**src/rtl/grover_pkg.sv**
```systemverilog
// Shared types, sizes and helpers for the grover sweep controller.
package grover_pkg;

  localparam int N_STATES = 8;    // amplitude count, fixed by the grover core
  localparam int AMP_W    = 8;    // signed two's-complement amplitude width
  localparam int IDX_W    = 3;    // log2(N_STATES)
  localparam int TIMEOUT  = 255;  // WAIT cycles allowed before a run is aborted
  localparam int WAIT_W   = 8;    // wide enough to count to TIMEOUT-1
  localparam int CNT_W    = 4;    // pass/fail tally width

  typedef logic [AMP_W-1:0] amp_t;
  typedef logic [IDX_W-1:0] idx_t;
  typedef logic [CNT_W-1:0] cnt_t;

  localparam idx_t                LAST_IDX  = idx_t'(N_STATES - 1);
  localparam logic [WAIT_W-1:0]   WAIT_LAST = WAIT_W'(TIMEOUT - 1);

  typedef enum logic [2:0] {
    IDLE,
    GRST,
    LAUNCH,
    WAIT,
    SCAN,
    REPORT,
    DONE
  } state_t;

  // |a| as an unsigned AMP_W-bit value; the most negative code maps to 2^(AMP_W-1).
  function automatic amp_t abs_mag(input amp_t a);
    return a[AMP_W-1] ? amp_t'(~a + amp_t'(1)) : a;
  endfunction

  // Tally increment that sticks at all-ones instead of wrapping.
  function automatic cnt_t sat_inc(input cnt_t c);
    return (c == '1) ? c : cnt_t'(c + cnt_t'(1));
  endfunction

endpackage

```
**src/rtl/grover_argmax.sv**
```systemverilog
// Sequential arg-max over a latched set of amplitudes, one index per cycle.
// 'finished' is high during the cycle that examines the last index, so the
// result on 'idx' is final from the following cycle onward.
module grover_argmax
  import grover_pkg::*;
(
  input  logic                           clk,
  input  logic                           rst,
  input  logic                           load,
  input  logic [N_STATES-1:0][AMP_W-1:0] amps_in,
  output idx_t                           idx,
  output logic                           finished
);

  logic [N_STATES-1:0][AMP_W-1:0] amp_q;
  idx_t                           k_q;
  idx_t                           best_idx_q;
  amp_t                           best_mag_q;
  logic                           active_q;
  amp_t                           cur_mag;

  assign cur_mag  = abs_mag(amp_q[k_q]);
  assign finished = active_q && (k_q == LAST_IDX);
  assign idx      = best_idx_q;

  // Snapshot of the core's outputs taken on the capture strobe.
  // NOTE: this data register has no reset; it is only consumed while active_q
  // is set, which is itself reset, so its power-up contents never matter.
  always_ff @(posedge clk) begin
    if (load) amp_q <= amps_in;
  end

  // Scan control: one comparison per cycle, strictly-greater keeps the lowest index on ties.
  // NOTE: clocked state uses non-blocking assignments so every register samples
  // pre-edge values regardless of statement order.
  always_ff @(posedge clk or negedge rst) begin
    if (!rst) begin
      active_q   <= 1'b0;
      k_q        <= '0;
      best_idx_q <= '0;
      best_mag_q <= '0;
    end else if (load) begin
      active_q   <= 1'b1;
      k_q        <= '0;
      best_idx_q <= '0;
      best_mag_q <= '0;
    end else if (active_q) begin
      if (cur_mag > best_mag_q) begin
        best_mag_q <= cur_mag;
        best_idx_q <= k_q;
      end
      if (finished) active_q <= 1'b0;
      else          k_q      <= k_q + idx_t'(1);
    end
  end

endmodule

```
**src/rtl/grover_sweep_ctrl.sv**
```systemverilog
// Drives the grover core through targets 0..7, measures each result by
// arg-max of |amplitude|, and keeps pass/fail tallies and the LED display.
module grover_sweep_ctrl
  import grover_pkg::*;
(
  input  logic             clk,
  input  logic             rst,
  input  logic             run,
  output logic             g_rst,
  output logic             g_start,
  output logic [IDX_W-1:0] g_target,
  input  logic             g_done,
  input  logic [AMP_W-1:0] a0,
  input  logic [AMP_W-1:0] a1,
  input  logic [AMP_W-1:0] a2,
  input  logic [AMP_W-1:0] a3,
  input  logic [AMP_W-1:0] a4,
  input  logic [AMP_W-1:0] a5,
  input  logic [AMP_W-1:0] a6,
  input  logic [AMP_W-1:0] a7,
  output logic [IDX_W-1:0] meas_idx,
  output logic             meas_valid,
  output logic             match,
  output logic [3:0]       pass_cnt,
  output logic [3:0]       fail_cnt,
  output logic             timeout_err,
  output logic             busy,
  output logic             sweep_done,
  output logic [7:0]       led
);

  state_t              state_q, state_d;
  logic                grst_cnt_q;
  logic [WAIT_W-1:0]   wait_cnt_q;
  logic                timed_out_q;
  logic                load;
  logic                scan_finished;
  idx_t                scan_idx;
  idx_t                report_idx;
  logic                report_match;
  logic [N_STATES-1:0][AMP_W-1:0] amps;

  assign amps = {a7, a6, a5, a4, a3, a2, a1, a0};
  assign load = (state_q == WAIT) && g_done;

  // A timed-out run reports the complement of its target so it can never look like a hit.
  assign report_idx   = timed_out_q ? ~g_target : scan_idx;
  assign report_match = !timed_out_q && (scan_idx == g_target);

  grover_argmax u_argmax (
    .clk      (clk),
    .rst      (rst),
    .load     (load),
    .amps_in  (amps),
    .idx      (scan_idx),
    .finished (scan_finished)
  );

  // State register.
  always_ff @(posedge clk or negedge rst) begin
    if (!rst) state_q <= IDLE;
    else      state_q <= state_d;
  end

  // Next-state and core-facing strobes, decoded from the current state.
  // NOTE: every output of this block gets a default first, so no path through
  // the case statement can leave one unassigned and infer a latch.
  always_comb begin
    state_d    = state_q;
    g_rst      = 1'b0;
    g_start    = 1'b0;
    busy       = 1'b1;
    sweep_done = 1'b0;
    case (state_q)
      IDLE: begin
        g_rst = 1'b1;
        busy  = 1'b0;
        if (run) state_d = GRST;
      end
      DONE: begin
        g_rst      = 1'b1;
        busy       = 1'b0;
        sweep_done = 1'b1;
        if (run) state_d = GRST;
      end
      GRST: begin
        g_rst = 1'b1;
        if (grst_cnt_q) state_d = LAUNCH;
      end
      LAUNCH: begin
        g_start = 1'b1;
        state_d = WAIT;
      end
      WAIT: begin
        g_start = 1'b1;
        if (g_done)                        state_d = SCAN;
        else if (wait_cnt_q == WAIT_LAST)  state_d = REPORT;
      end
      SCAN: begin
        if (scan_finished) state_d = REPORT;
      end
      REPORT: begin
        state_d = (g_target == LAST_IDX) ? DONE : GRST;
      end
      default: begin
        g_rst   = 1'b1;
        busy    = 1'b0;
        state_d = IDLE;
      end
    endcase
  end

  // Run bookkeeping: reset-hold counter, WAIT timer, results, tallies and target.
  always_ff @(posedge clk or negedge rst) begin
    if (!rst) begin
      grst_cnt_q  <= 1'b0;
      wait_cnt_q  <= '0;
      timed_out_q <= 1'b0;
      g_target    <= '0;
      meas_idx    <= '0;
      meas_valid  <= 1'b0;
      match       <= 1'b0;
      pass_cnt    <= '0;
      fail_cnt    <= '0;
      timeout_err <= 1'b0;
      led         <= '0;
    end else begin
      meas_valid <= 1'b0;
      case (state_q)
        IDLE, DONE: begin
          if (run) begin
            pass_cnt    <= '0;
            fail_cnt    <= '0;
            timeout_err <= 1'b0;
            g_target    <= '0;
          end
        end
        GRST: begin
          // Toggles 0 -> 1 -> 0, giving exactly two cycles and leaving it ready for the next run.
          grst_cnt_q <= ~grst_cnt_q;
        end
        LAUNCH: begin
          wait_cnt_q  <= '0;
          timed_out_q <= 1'b0;
        end
        WAIT: begin
          if (!g_done) begin
            if (wait_cnt_q == WAIT_LAST) begin
              timed_out_q <= 1'b1;
              timeout_err <= 1'b1;
            end else begin
              wait_cnt_q <= wait_cnt_q + WAIT_W'(1);
            end
          end
        end
        REPORT: begin
          meas_valid <= 1'b1;
          meas_idx   <= report_idx;
          match      <= report_match;
          led        <= N_STATES'(1) << report_idx;
          if (report_match) pass_cnt <= sat_inc(pass_cnt);
          else              fail_cnt <= sat_inc(fail_cnt);
          if (g_target != LAST_IDX) g_target <= g_target + idx_t'(1);
        end
        default: ;
      endcase
    end
  end

endmodule
```
**config.mk**
```make
export PLATFORM = ihp-sg13g2
export DESIGN_NAME = grover_sweep_ctrl
export DESIGN_NICKNAME = d
export VERILOG_FILES = /design/src/rtl/grover_pkg.sv /design/src/rtl/grover_argmax.sv /design/src/rtl/grover_sweep_ctrl.sv
export SDC_FILE = /design/constraint.sdc
export NUM_CORES = 1
export LEC_CHECK = 0
export ABC_AREA = 1
export BUFFER_PORTS_ARGS = -buffer_cell sg13g2_buf_2
export CAP_MARGIN = 10
export CORE_MARGIN = 18
export CORE_UTILIZATION = 48
export CTS_CLUSTER_DIAMETER = 80
export DETAILED_ROUTE_END_ITERATION = 10
export GPL_TIMING_DRIVEN = 0
export HOLD_SLACK_MARGIN = 0.08
export PLACE_DENSITY = 0.7
export SLEW_MARGIN = 5
export SYNTH_ARGS = -nofsm -noshare
export SYNTH_HDL_FRONTEND = slang
export SYNTH_SLANG_ARGS = --single-unit
```
**constraint.sdc**
```tcl
create_clock -name clk -period 2.28 [get_ports clk]
set_input_delay 0.456 -clock clk [delete_from_list [all_inputs] [get_ports clk]]
set_output_delay 0.456 -clock clk [all_outputs]
set_load 0.02 [all_outputs]
```
* After elaboration in Yosys (flattened, before gate mapping) *
Cells that the tools add are included.

word-level totals
  register bits after elaboration = 117
  bits in latches = 0
  RAM bits = 0
  bits in read-only memories = 0
  input bits = 68
  memories = 0

operators by class
  add/subtract/negate cells = 6
  $mul = 0
  divide/modulo/power cells = 0
  $lt $le $gt $ge = 2
  equal/unequal tests = 26
  shift operators = 1
  mux-type cells = 46
  bitwise operators = 3
  reduce and logical (&&, ||, !) cells = 23

operators with widths
  operator                                                           number
  8-bit 2-to-1 mux                                                   7
  3-bit 2-to-1 mux                                                   15
  8-bit binary-select mux with 3-bit select                          1
  4-bit 2-to-1 mux                                                   5
  2-bit != test, second input constant                               10
  3-bit one-hot mux with 6 select lines                              1
  8-bit by 1-bit adder with 8-bit output, second input constant      2
  4-bit one-hot mux with 2 select lines                              2
  8-bit one-hot mux with 2 select lines                              1
  4-bit AND reduction                                                4
  3-bit == test, second input constant                               5
  1-bit 2-to-1 mux                                                   11
  2-bit nonzero test                                                 5
  3-bit AND reduction                                                3
  4-bit by 1-bit adder with 4-bit output, second input constant      2
  4-bit == test, second input constant                               2
  8-bit == test, second input constant                               1
  8-bit greater-than comparator                                      1
  8-bit NOT                                                          1
  1-bit by 3-bit left shift with 8-bit output, first input constant  1
  3-bit by 1-bit adder with 3-bit output, second input constant      2
  3-bit by 2-bit == test with 1-bit output, second input constant    2
  3-bit one-hot mux with 2 select lines                              1
  5-bit OR reduction                                                 1
  15 further kinds                                                   21

* Logic depth before layout (Yosys ltp) *
Gate-level depths: netlist (run 1).

  depth in word-level cells = 9
  gate-level depth with buffers = 24
  depth with buffers taken out = 23

* Modules after synthesis *
From an unflattened synthesis (run 1), not the netlist that was laid out.

second synthesis, totals
  cells, all modules = 792
  area total of the unflattened synthesis = 11780.9 µm²

by module, submodules not included
  module             instances  cells each  area an instance (µm²)  sequential area each (µm²)
  grover_argmax      1          525         7996.1                  3870.1
  grover_sweep_ctrl  1          267         3784.8                  1861.6

* Worst setup path before layout (run 1) *
No wires, ideal clock.

  path type = register to register
  start point = reg u_argmax.k_q[1]
  end point = reg u_argmax.best_idx_q[1] (netlist: u_argmax.idx[1])
  arrival time = 1.583 ns
  required time = 2.161 ns
  path slack = 0.578 ns
  stages on the path, launching flop included = 25
  buffers on the path = 3
  period minus slack after synthesis = 1.702 ns
  cells stage by stage = dfrbpq_1 > buf_16 > nand2_2 > inv_4 > nand2_1 > nand3_1 > nor2b_1 > nor2_2 > buf_8 > nand2_1 > xnor2_1 > nor2_1 > nor2b_1 > nand2_1 > nand2_1 > nand2_1 > nand2_1 > nand2_1 > nand2_2 > nand2_2 > nand2_2 > nand2_2 > buf_8 > nand3_1 > nand2_1

between the ends
  word-level cells in the longest chain between the ends = 8

ends and longest elaborated chain
  item                                       RTL line             RTL
  from (decl)                                grover_argmax.sv:16  idx_t k_q;
  from (signal assigned)                     grover_argmax.sv:53  else k_q <= k_q + idx_t'(1);
  8-bit binary-select mux with 3-bit select  grover_argmax.sv:22  assign cur_mag = abs_mag(amp_q[k_q]);
  8-bit 2-to-1 mux (not written as such)     grover_argmax.sv:22
  8-bit NOT                                  grover_pkg.sv:30     return a[AMP_W-1] ? amp_t'(~a + amp_t'(1)) : a;
  8-bit by 1-bit adder with 8-bit output     grover_pkg.sv:30
  8-bit 2-to-1 mux                           grover_pkg.sv:30
  8-bit greater-than comparator              grover_argmax.sv:48  if (cur_mag > best_mag_q) begin
  2-bit nonzero test (no source line)        --
  2-bit AND reduction (no source line)       --
  to (signal assigned)                       grover_argmax.sv:50  best_idx_q <= k_q;
  to (decl)                                  grover_argmax.sv:17  idx_t best_idx_q;

Parallel ways exist; a longest one is shown, timed or not. The select of a mux whose other input is x is not followed.
A chain may end at the register's enable or synchronous reset.

* Worst setup path in the final report (run 1) *
  start point = reg u_argmax.k_q[1]
  end point = reg u_argmax.best_mag_q[6]

between the ends
  word-level cells in the longest chain between the ends = 8

ends and longest elaborated chain
  item                                                                             RTL line             RTL
  8-bit binary-select mux with 3-bit select *                                      grover_argmax.sv:22
  8-bit 2-to-1 mux (not written as such) *                                         grover_argmax.sv:22
  8-bit NOT                                                                        grover_pkg.sv:30
  8-bit by 1-bit adder with 8-bit output                                           grover_pkg.sv:30
  8-bit 2-to-1 mux *                                                               grover_pkg.sv:30
  8-bit greater-than comparator / 8-bit 2-to-1 mux (equally long branches)         grover_argmax.sv:48
  2-bit nonzero test (no source line) / 8-bit 2-to-1 mux (equally long branches)   --
  2-bit AND reduction (no source line) / 8-bit 2-to-1 mux (equally long branches)  --
  to (signal assigned)                                                             grover_argmax.sv:49  best_mag_q <= cur_mag;
  to (decl)                                                                        grover_argmax.sv:18  amp_t best_mag_q;

Mark *: on every way between the ends. The rest lies on a longest branch, timed or not. The select of a mux whose other input is x is not followed.

==> impl_metrics.csv, run 1 <==
group,metric,value,unit
clock_tree,cts_tree,"built",
grt,grt_pass1_wl,34800,µm
drt,final_antenna_net_count,0,
critical_path,critPathKind,"reg -> reg",
clock_tree,cts_buffer_depth,3,
pwr,p_switching,0.00328,W
timing,drv_fanout,1,
timing,skew,0.00549,ns
die,fp.dieArea,34600,µm²
critical_path,worst-path-max-fanout,8,
timing,tightest_slew,0.331,ns
die,core-area,22100,µm²
critical_path,critPathMaxStageDelay,0.21,ns
finish,fin_area,14300,µm²
drt,dr.pass1.iters,4,
die,die_w,186,µm
logic_synthesis,synth_area,10800,µm²
placement,dp.cells,834,
die,ios,97,
outcome,failed_checks,"fanout limit",
finish,area_growth,32.4,%
drt,wl_metal2,12100,µm
grt,overflow,0,
timing,period_share,96.9,%
finish,drive_above_1_share,23.1,%
drt,avgViaCountPerCell,5.53,
grt,grt_max_degree,17,
critical_path,required,2.52,ns
drt,drt_iter0_drc,296,
logic_synthesis,yosys.area.top_type_share,53.0,%
logic_synthesis,synth_top_area_cell,"dfrbpq_1",
critical_path,path_cells,"buf_16, buf_8, nand2_2, buf_8, nor2b_2, nor2_2, nand3_1, nand2_2, nand2_2, nor2b_2, nand3_1, nand2b_2, nand2_2, xnor2_1, nand2b_1, nand2_2, nand2_2, nand2_2, buf_8, buf_8, nand4_1, nand2_1",
timing,period_needed,2.21,ns
logic_synthesis,yosysWarnings,1,
logic_synthesis,synthFlopType,"dfrbpq_1",
clock_tree,clock_latency,0.36,ns
timing,fmax,453,MHz
clock_tree,clk_pin_slew_worst_paths,0.02,ns
placement,gp_congestion,0.525,
logic_synthesis,synthTopCellsByCount,"dfrbpq_1, nand2_1, inv_1",
finish,fin_cells,911,
die,num_tap_cells,0,
clock_tree,cts_buffers,49,
drt,wl_metal4,369,µm
critical_path,timing.rr.end,"u_argmax.best_mag_q[6]$_DFFE_PN0P_",
hold_path,whs_endpoint,"u_argmax.amp_q[37]$_DFFE_PP_",
pwr,p_leak,598,nW
drt,drt_wl_total,22700,µm
logic_synthesis,yosysSeqAreaShare,53.0,%
finish,fin_nets,970,
drt,topRoutingLayerUsed,"Metal4",
logic_synthesis,syn_inst,639,
critical_path,cp_slowest_cell,"dfrbpq_2",
pwr,powerDensity,794,nW/µm²
pwr,power_frac_clock,25.5,%
hold_path,hold_depth,3,
critical_path,reg2reg_slack,0.07,ns
hold_path,min-delay-start,"a4[5]",
logic_synthesis,ys_top_cells_by_area,"dfrbpq_1, mux2_1, nand2_1",
critical_path,path_common_cell,"nand2_2",
die,fp-row-count,39,
outcome,status,"finished with violations",
die,die_y,186,µm
pwr,swShare,28.9,%
clock_tree,cts_hold_buf,0,
timing,setup_violations,0,
grt,grt_pass1_vias,5277,
finish,antenna_cells,0,
critical_path,reg2reg_from,"u_argmax.k_q[1]$_DFFE_PN0P_",
logic_synthesis,ys_ff_latch,117,
clock_tree,root_buffer,"buf_8",
timing,drv_slew,0,
pwr,seqPwrFrac,38.8,%
critical_path,reg2reg_depth,22,
clock_tree,cts.sinks,117,
critical_path,critPathArrivalTime,2.45,ns
drt,vias,5035,
grt,antenna_found_initial,0,
placement,numPortBuffers,96,
placement,placed_area,12400,µm²
job,maxCapViolCount,0,
drt,wl_metal3,10300,µm
logic_synthesis,syn_area_per_cell,16.9,µm²
drt,wl_per_cell,25.0,µm
pwr,intPower,0.00809,W
die,initial_core_util,49.0,%
timing,hold_viol_final,0,
placement,hpwl,17400,µm
clock_tree,cts.htree.levels,5,
logic_synthesis,synth_most_common_cell,"dfrbpq_1",
timing,slew-limit-headroom,86.8,%
grt,grt.total_usage,8.95,%
logic_synthesis,synth.distinct_cells,33,
pwr,p_comb_share,35.7,%
drt,drc,0,
hold_path,min_path_type,"in -> reg",
pwr,max-vdd-ir-drop,0.0612,V
critical_path,crit_path_end_kind,"register",
timing,worst_hold_slack,0.268,ns
critical_path,crit_path_start_kind,"register",
timing,rsz0062_at_grt,"yes",
==> worst max-delay path, delay by kind of cell (launching register included) <==
family,cells,cell delay (ns)
xor+xnor,1,0.14
buf+inv,5,0.42
flops,1,0.21
simple gates,16,1.31
==> through the flow <==
stage | TNS (ns) | power, W | worst slack [ns] | util, %
after CTS | 0 | 0.0111 | 0.00532 | 63.9
after global routing | -0.698 | 0.0120 | -0.0937 | 64.8
after global placement | 0 | 0.00772 | 0.294 | 55.0
after detailed placement | -5.09 | 0.00796 | -0.530 | 56.2
final | 0 | 0.0114 | 0.0714 | 64.8
after floorplan | 0 | 0.00692 | 0.578 | -
==> registers in the layout (all words and copies together) (netlist names), 3 cells and up <==
register / count
wait_cnt_q: 8
u_argmax.idx: 3
g_target: 3
u_argmax.amp_q: 64
u_argmax.k_q: 3
u_argmax.best_mag_q: 8
meas_idx: 3
led: 8
pass_cnt: 4
state_q: 3
fail_cnt: 4
==> cell families after synthesis <==
| kind of cell | share of synthesized area (%) |
|---|---|
| DFF | 53.0 |
| other | 0.0671 |
| muxes | 8.90 |
| AOI/OAI and AO/OA | 8.86 |
| buffers and inverters | 8.26 |
| and+or+nand+nor | 19.9 |
| xor gates and xnor gates | 0.940 |
==> power by group through the flow <==
stage | sequential (W) | clock (W) | combinational [W]
6_report | 0.00441 | 0.00290 | 0.00405
2_1_floorplan | 0.00440 | 0 | 0.00252
5_1_grt | 0.00449 | 0.00305 | 0.00445
3_5_place_dp | 0.00443 | 0 | 0.00354
3_3_place_gp | 0.00440 | 0 | 0.00332
4_1_cts | 0.00441 | 0.00293 | 0.00372
==> cell type report <==
cell class / instances / area [µm²]
clock buffers: 49 / 1500
flip-flops and latches: 117 / 5740
tie cells: 64 / 464
fillers: 1090 / 7760
inverters: 74 / 428
clock inverters: 11 / 59.9
plain buffers: 27 / 412
multi-input cells: 418 / 4240
repair buffers: 151 / 1480
==> worst max-delay path by stage <==
stage | cells past startpoint | startpoint | endpoint | slack, ns
floorplan | 24 | u_argmax.k_q[1]$_DFFE_PN0P_ | u_argmax.idx[1]$_DFFE_PN0P_ | 0.58
global placement | 24 | u_argmax.k_q[1]$_DFFE_PN0P_ | u_argmax.best_mag_q[6]$_DFFE_PN0P_ | 0.29
detailed placement | 27 | u_argmax.k_q[1]$_DFFE_PN0P_ | u_argmax.best_mag_q[5]$_DFFE_PN0P_ | -0.53
CTS | 27 | u_argmax.k_q[0]$_DFFE_PN0P_ | u_argmax.best_mag_q[5]$_DFFE_PN0P_ | 0.005
global route | 22 | u_argmax.k_q[1]$_DFFE_PN0P_ | u_argmax.best_mag_q[6]$_DFFE_PN0P_ | -0.09
finish | 22 | u_argmax.k_q[1]$_DFFE_PN0P_ | u_argmax.best_mag_q[6]$_DFFE_PN0P_ | 0.07
==> what timing repair did <==
| action | 4_1_cts | 5_1_grt |
|---|---|---|
| setup buffers | 6 | 13 |
| endpoints found under the hold margin | 0 | 0 |
| gates resized for setup | 27 | 28 |
| setup endpoints to repair | 11 | 11 |
| pin swaps | 4 | 17 |
==> cell usage in the layout, fill, tap and decap left out, types with 5 or more instances in the layout <==
master,instances
a21o_1,7
a21oi_1,34
buf_1,54
buf_16,18
buf_2,99
buf_8,52
dfrbpq_1,115
inv_1,81
mux2_1,53
nand2_1,89
nand2_2,20
nand2b_1,14
nand3_1,40
nand4_1,13
nor2_1,44
nor2_2,5
nor2b_1,10
nor3_1,12
o21ai_1,49
tiehi,64
==> layer usage <==
metal / up-vias / track usage [%]
Metal1: 2688 / -
Metal4: 0 / 0.0260
Metal3: 76 / 14.5
Metal5: - / 0
Metal2: 2271 / 22.0
Power figures use the tool's default switching activity.
==> inputs of run 2 (changes only) <==
==> constraint.sdc (replaced) <==
create_clock -name clk -period 2.2 [get_ports clk]
set_input_delay 0.44 -clock clk [delete_from_list [all_inputs] [get_ports clk]]
set_output_delay 0.44 -clock clk [all_outputs]
set_load 0.02 [all_outputs]
==> run 2 against run 1 <==
The run still ends with fanout limit unresolved. Die area unchanged. Fmax up 2.7%. Routed wire length up 3.6%. Utilization up 1.6 points. Hold slack worse by 0.019 ns. Critical path type unchanged.
==> impl_metrics.csv, run 2 (synthesized netlist as in run 1, its figures left out) <==
group,metric,value,unit
die,ios,97,
drt,dr.pass1.iters,5,
drt,drt_iter0_drc,346,
hold_path,min_path_type,"in -> reg",
timing,timing.setup.tns,0,ns
timing,rsz0062_at_grt,"yes",
die,die_y,186,µm
die,die_w,186,µm
drt,avgViaCountPerCell,5.56,
timing,skew,0.00379,ns
finish,largest_register,"u_argmax.amp_q",
hold_path,hold_depth,3,
pwr,powerDensity,835,nW/µm²
timing,drv_slew,0,
critical_path,cp_slowest_cell,"dfrbpq_2",
drt,wl_per_cell,25.3,µm
grt,grt_pass1_wl,35100,µm
placement,dp.cells,834,
critical_path,crit_path_end_kind,"register",
critical_path,timing.rr.end,"u_argmax.best_mag_q[5]$_DFFE_PN0P_",
drt,drc,0,
critical_path,reg2reg_slack,0.05,ns
grt,grt_max_degree,17,
pwr,total_power,0.0123,W
grt,overflow,0,
critical_path,worst-path-buf-inv,7,
timing,hold_viol_final,0,
timing,fmax,465,MHz
die,fp-row-count,39,
finish,largest_reg_flops,64,
placement,gp_congestion,0.525,
placement,numPortBuffers,96,
hold_path,whs_endpoint,"u_argmax.amp_q[36]$_DFFE_PP_",
clock_tree,clock_latency,0.36,ns
grt,grt_pass1_vias,5298,
drt,drt_wl_total,23600,µm
critical_path,critPathTopFamily,"simple AND/OR/NAND/NOR gates",
die,initial_core_util,49.0,%
critical_path,critPathMaxStageDelay,0.21,ns
finish,layout_commonest_cell,"dfrbpq_1",
critical_path,crit_path_start_kind,"register",
timing,period_needed,2.15,ns
grt,grt.total_usage,9.04,%
hold_path,min-delay-start,"a4[4]",
critical_path,reg2reg_depth,26,
finish,fin_cells,931,
critical_path,reg2reg_from,"u_argmax.k_q[1]$_DFFE_PN0P_",
critical_path,path_common_cell,"nand2_2",
pwr,p_leak,587,nW
timing,period_share,97.7,%
timing,setup_violations,0,
finish,n_fill_cell,1052,
timing,drv_fanout,1,
placement,placed_area,12400,µm²
clock_tree,root_buffer,"buf_8",
finish,mostFrequentLayoutCells,"dfrbpq_1, buf_2, nand2_1, inv_1, buf_1",
outcome,status,"finished with violations",
finish,fin_nets,990,
die,fp.dieArea,34600,µm²
die,core-area,22100,µm²
clock_tree,clk_pin_slew_worst_paths,0.02,ns
clock_tree,cts_tree,"built",
job,maxCapViolCount,0,
critical_path,worst-path-max-fanout,8,
die,num_tap_cells,0,
grt,antenna_found_initial,0,
outcome,failed_checks,"fanout limit",
drt,vias,5172,
pwr,max-vdd-ir-drop,0.0644,V
finish,antenna_cells,0,
placement,pre_cts_ws,-0.610,ns
clock_tree,cts_hold_buf,0,
finish,area_growth,35.8,%
critical_path,critPathKind,"reg -> reg",
drt,final_antenna_net_count,0,
clock_tree,cts.sinks,117,
critical_path,critPathArrivalTime,2.39,ns
critical_path,required,2.44,ns
clock_tree,cts_buffers,49,
timing,setup_slack,0.0496,ns
finish,fin_area,14700,µm²
clock_tree,cts.htree.levels,5,
timing,tightest_slew,0.329,ns
finish,drive_above_1_share,23.7,%
placement,hpwl,17400,µm
clock_tree,cts_buffer_depth,3,
timing,slew-limit-headroom,86.9,%
==> run 2: cell count changes in the layout (fill, tap and decap cells not counted), sizes merged <==
cell  change
buf      +20
==> run 2: through the flow <==
stage | utilization [%] | hold slack [ns]
finish | 66.5 | 0.249
global route | 66.5 | 0.234
CTS | 64.6 | 0.230
detailed placement | 56.2 | 0.272
global placement | 55.0 | 0.270
floorplan | - | 0.256
==> run 2: how the worst max path moves through the flow <==
stage | start | end | slack [ns] | cells past startpoint
6_report | u_argmax.k_q[1]$_DFFE_PN0P_ | u_argmax.best_mag_q[5]$_DFFE_PN0P_ | 0.05 | 26
5_1_grt | u_argmax.k_q[1]$_DFFE_PN0P_ | u_argmax.best_mag_q[5]$_DFFE_PN0P_ | -0.14 | 26
4_1_cts | u_argmax.k_q[0]$_DFFE_PN0P_ | u_argmax.best_mag_q[5]$_DFFE_PN0P_ | 0.002 | 22
3_5_place_dp | u_argmax.k_q[1]$_DFFE_PN0P_ | u_argmax.best_mag_q[5]$_DFFE_PN0P_ | -0.61 | 27
3_3_place_gp | u_argmax.k_q[1]$_DFFE_PN0P_ | u_argmax.best_mag_q[6]$_DFFE_PN0P_ | 0.21 | 24
2_1_floorplan | u_argmax.k_q[1]$_DFFE_PN0P_ | u_argmax.idx[1]$_DFFE_PN0P_ | 0.50 | 24
==> run 2: final cells by class <==
cell class	instances	area, µm²	area share [%]
Buffer	27	412	2.81
Clock inverter	11	59.9	0.408
Clock buffer	49	1500	10.2
Timing Repair Buffer	171	1800	12.3
Multi-Input combinational cell	418	4260	29.0
Sequential cell	117	5740	39.1
Inverter	74	435	2.97
Tie cell	64	464	3.16
==> run 2: worst reg2reg max path: stages, from the launching register on <==
cell      delay, ns
dfrbpq_2       0.21
buf_16         0.09
buf_16         0.07
nand2_2        0.05
buf_8          0.09
nor2b_2        0.03
nor2_2         0.05
nand3_1        0.13
nand2_2        0.09
buf_1          0.08
buf_1          0.10
nand3_1        0.10
nand3_1        0.08
nand2_2        0.08
a21oi_1        0.08
nand2_1        0.07
nand2_2        0.04
nand2_2        0.05
nand2_2        0.03
nand2_2        0.05
nand2_2        0.04
nand2_2        0.08
nand2_2        0.06
buf_8          0.08
buf_16         0.07
nand3_1        0.07
nand2_1        0.05
==> run 2: repair_timing <==
action                     in CTS  in global routing
setup endpoints to repair      11                 13
setup buffers                  17                 24
resized for setup              34                 40
pin swaps                       9                 19
==> run 2: metal layers <==
| layer | track usage, % | wire, µm |
|---|---|---|
| Metal4 | 0.0260 | 675 |
| Metal5 | 0 | 5 |
| Metal3 | 14.6 | 10500 |
| Metal2 | 22.4 | 12400 |
==> run 2: report_power, final <==
part / switching [W] / internal [W]
Combinational: 0.00235 / 0.00231
Sequential: 0.000358 / 0.00422
Clock: 0.000851 / 0.00217
==> inputs of run 3 (changes only) <==
==> constraint.sdc (replaced) <==
create_clock -name clk -period 2.2 [get_ports clk]
set_input_delay 0.11 -clock clk [delete_from_list [all_inputs] [get_ports clk]]
set_output_delay 0.11 -clock clk [all_outputs]
set_load 0.02 [all_outputs]
==> run 3 against run 2 <==
The run still ends with fanout limit unresolved. Sequential power about the same. Critical path type unchanged. Fmax grew 0.26%. Critical endpoint unchanged. Die area unchanged. Worst setup slack improved by 0.0055 ns. Non-clock buffer count grew 55. Clock power about the same.
==> impl_metrics.csv, run 3 (synthesized netlist as in run 1, its figures left out) <==
group,metric,value,unit
drt,wl_per_cell,25.2,µm
finish,largest_register,"u_argmax.amp_q",
clock_tree,cts.sinks,117,
timing,skew,0.00416,ns
die,core-area,22100,µm²
critical_path,crit_path_end_kind,"register",
timing,rsz0062_at_grt,"yes",
grt,grt_max_degree,17,
die,ios,97,
die,num_tap_cells,0,
timing,setup_violations,0,
die,fp.dieArea,34600,µm²
clock_tree,cts.htree.levels,5,
finish,largest_reg_flops,64,
drt,vias,5452,
finish,mostFrequentLayoutCells,"dfrbpq_1, buf_2, nand2_1, inv_1, dlygate4sd3_1",
grt,grt.total_usage,9.68,%
finish,layout_commonest_cell,"dfrbpq_1",
critical_path,critPathArrivalTime,2.38,ns
finish,drive_above_1_share,21.6,%
finish,antenna_cells,0,
clock_tree,root_buffer,"buf_8",
grt,grt_pass1_vias,5598,
die,initial_core_util,49.0,%
timing,period_share,97.5,%
die,die_w,186,µm
timing,period_needed,2.14,ns
die,die_y,186,µm
placement,placed_area,12400,µm²
timing,worst_hold_slack,0.113,ns
pwr,p_leak,557,nW
clock_tree,clk_pin_slew_worst_paths,0.02,ns
drt,drt_iter0_drc,340,
hold_path,min-delay-start,"run",
timing,slew-limit-headroom,86.3,%
placement,numPortBuffers,96,
die,fp-row-count,39,
grt,overflow,0,
drt,final_antenna_net_count,0,
drt,drc,0,
grt,antenna_found_initial,0,
drt,avgViaCountPerCell,5.53,
placement,gp_congestion,0.525,
finish,fin_area,15600,µm²
timing,drv_slew,0,
drt,drt_wl_total,24800,µm
grt,grt_pass1_wl,37800,µm
outcome,failed_checks,"fanout limit",
critical_path,crit_path_start_kind,"register",
timing,hold_viol_final,0,
critical_path,worst-path-max-fanout,8,
clock_tree,cts_buffer_depth,3,
pwr,max-vdd-ir-drop,0.0605,V
finish,fin_nets,1045,
outcome,status,"finished with violations",
critical_path,critPathKind,"reg -> reg",
timing,timing.setup.tns,0,ns
timing,tightest_slew,0.344,ns
critical_path,reg2reg_from,"u_argmax.k_q[1]$_DFFE_PN0P_",
pwr,powerDensity,783,nW/µm²
hold_path,min_path_type,"in -> reg",
clock_tree,clock_latency,0.36,ns
timing,fmax,466,MHz
job,maxCapViolCount,0,
critical_path,required,2.44,ns
clock_tree,cts_buffers,49,
timing,drv_fanout,1,
critical_path,startpoint,"u_argmax.k_q[1]$_DFFE_PN0P_",
finish,area_growth,44.0,%
clock_tree,cts_tree,"built",
drt,dr.pass1.iters,4,
placement,hpwl,17400,µm
[run 3: per-layer routing]
metal | vias up | GRT usage [%] | wire length, µm
Metal1 | 2840 | - | -
Metal2 | 2483 | 24.7 | 13500
Metal3 | 129 | 14.9 | 10600
Metal4 | 0 | 0.117 | 675
Metal5 | - | 0 | 0
[run 3: final cells by class]
cell class / instances / area, µm²
fill: 959 / 6520
sequential: 117 / 5740
multi-input combinational: 418 / 4230
timing repair buffer: 225 / 2700
clock buffer: 49 / 1500
tie: 64 / 464
buffer: 28 / 435
inverter: 74 / 428
clock inverter: 11 / 59.9
[run 3: path summary, 6_finish.rpt]
check / to / slack (ns) / cells past startpoint
worst min-delay path: fail_cnt[1]$_DFFE_PN0P_ / 0.11 / 4
worst min register to register: grst_cnt_q$_DFFE_PN0P_ / 0.27 / 1
max in group asynchronous: led[0]$_DFFE_PN0P_ / 1.20 / 5
worst max register to register: u_argmax.best_mag_q[5]$_DFFE_PN0P_ / 0.06 / 25
worst max-delay path: u_argmax.best_mag_q[5]$_DFFE_PN0P_ / 0.06 / 25
min in group asynchronous: led[5]$_DFFE_PN0P_ / 0.45 / 3
[run 3: critical path, cell delays in order (launching register included)]
cell and delay (ns):
dfrbpq_2 0.21, buf_16 0.09, buf_16 0.06, nand2_2 0.08
buf_8 0.11, buf_1 0.11, o21ai_1 0.13, a21oi_1 0.06
o21ai_1 0.06, nand2_2 0.09, nand3_1 0.08, buf_1 0.08
nand2_1 0.04, nand2b_1 0.05, nand2_1 0.07, a21oi_1 0.08
nand2_1 0.07, nand2_1 0.05, nand2_2 0.06, nand2_2 0.04
nand2_2 0.08, nand2_2 0.06, buf_8 0.08, buf_16 0.07
nand3_1 0.07, nand2_1 0.05
[run 3: stage by stage]
step / util [%] / total power (W) / std cells / setup slack (ns)
floorplan: - / 0.00717 / 702 / 0.498
global placement: 55.0 / 0.00800 / 798 / 0.214
detailed placement: 56.2 / 0.00825 / 834 / -0.610
CTS: 69.4 / 0.0117 / 977 / 0.00215
global route: 70.5 / 0.0128 / 986 / -0.132
finish: 70.5 / 0.0122 / 986 / 0.0551
[run 3: where the power goes]
| part | internal [W] | total, W | switching (W) |
|---|---|---|---|
| registers | 0.00422 | 0.00458 | 0.000362 |
| clock network | 0.00216 | 0.00301 | 0.000846 |
| logic | 0.00229 | 0.00459 | 0.00230 |
| total | 0.00867 | 0.0122 | 0.00351 |
[run 3: timing repair]
action                                  4_1_cts  5_1_grt
setup buffers                                17       13
resized for setup                            34       24
endpoints found under the setup margin       11       17
gates cloned                                  0        0
pin swaps                                     9       13
hold endpoints to repair                     73        0
hold buffers                                 66        0
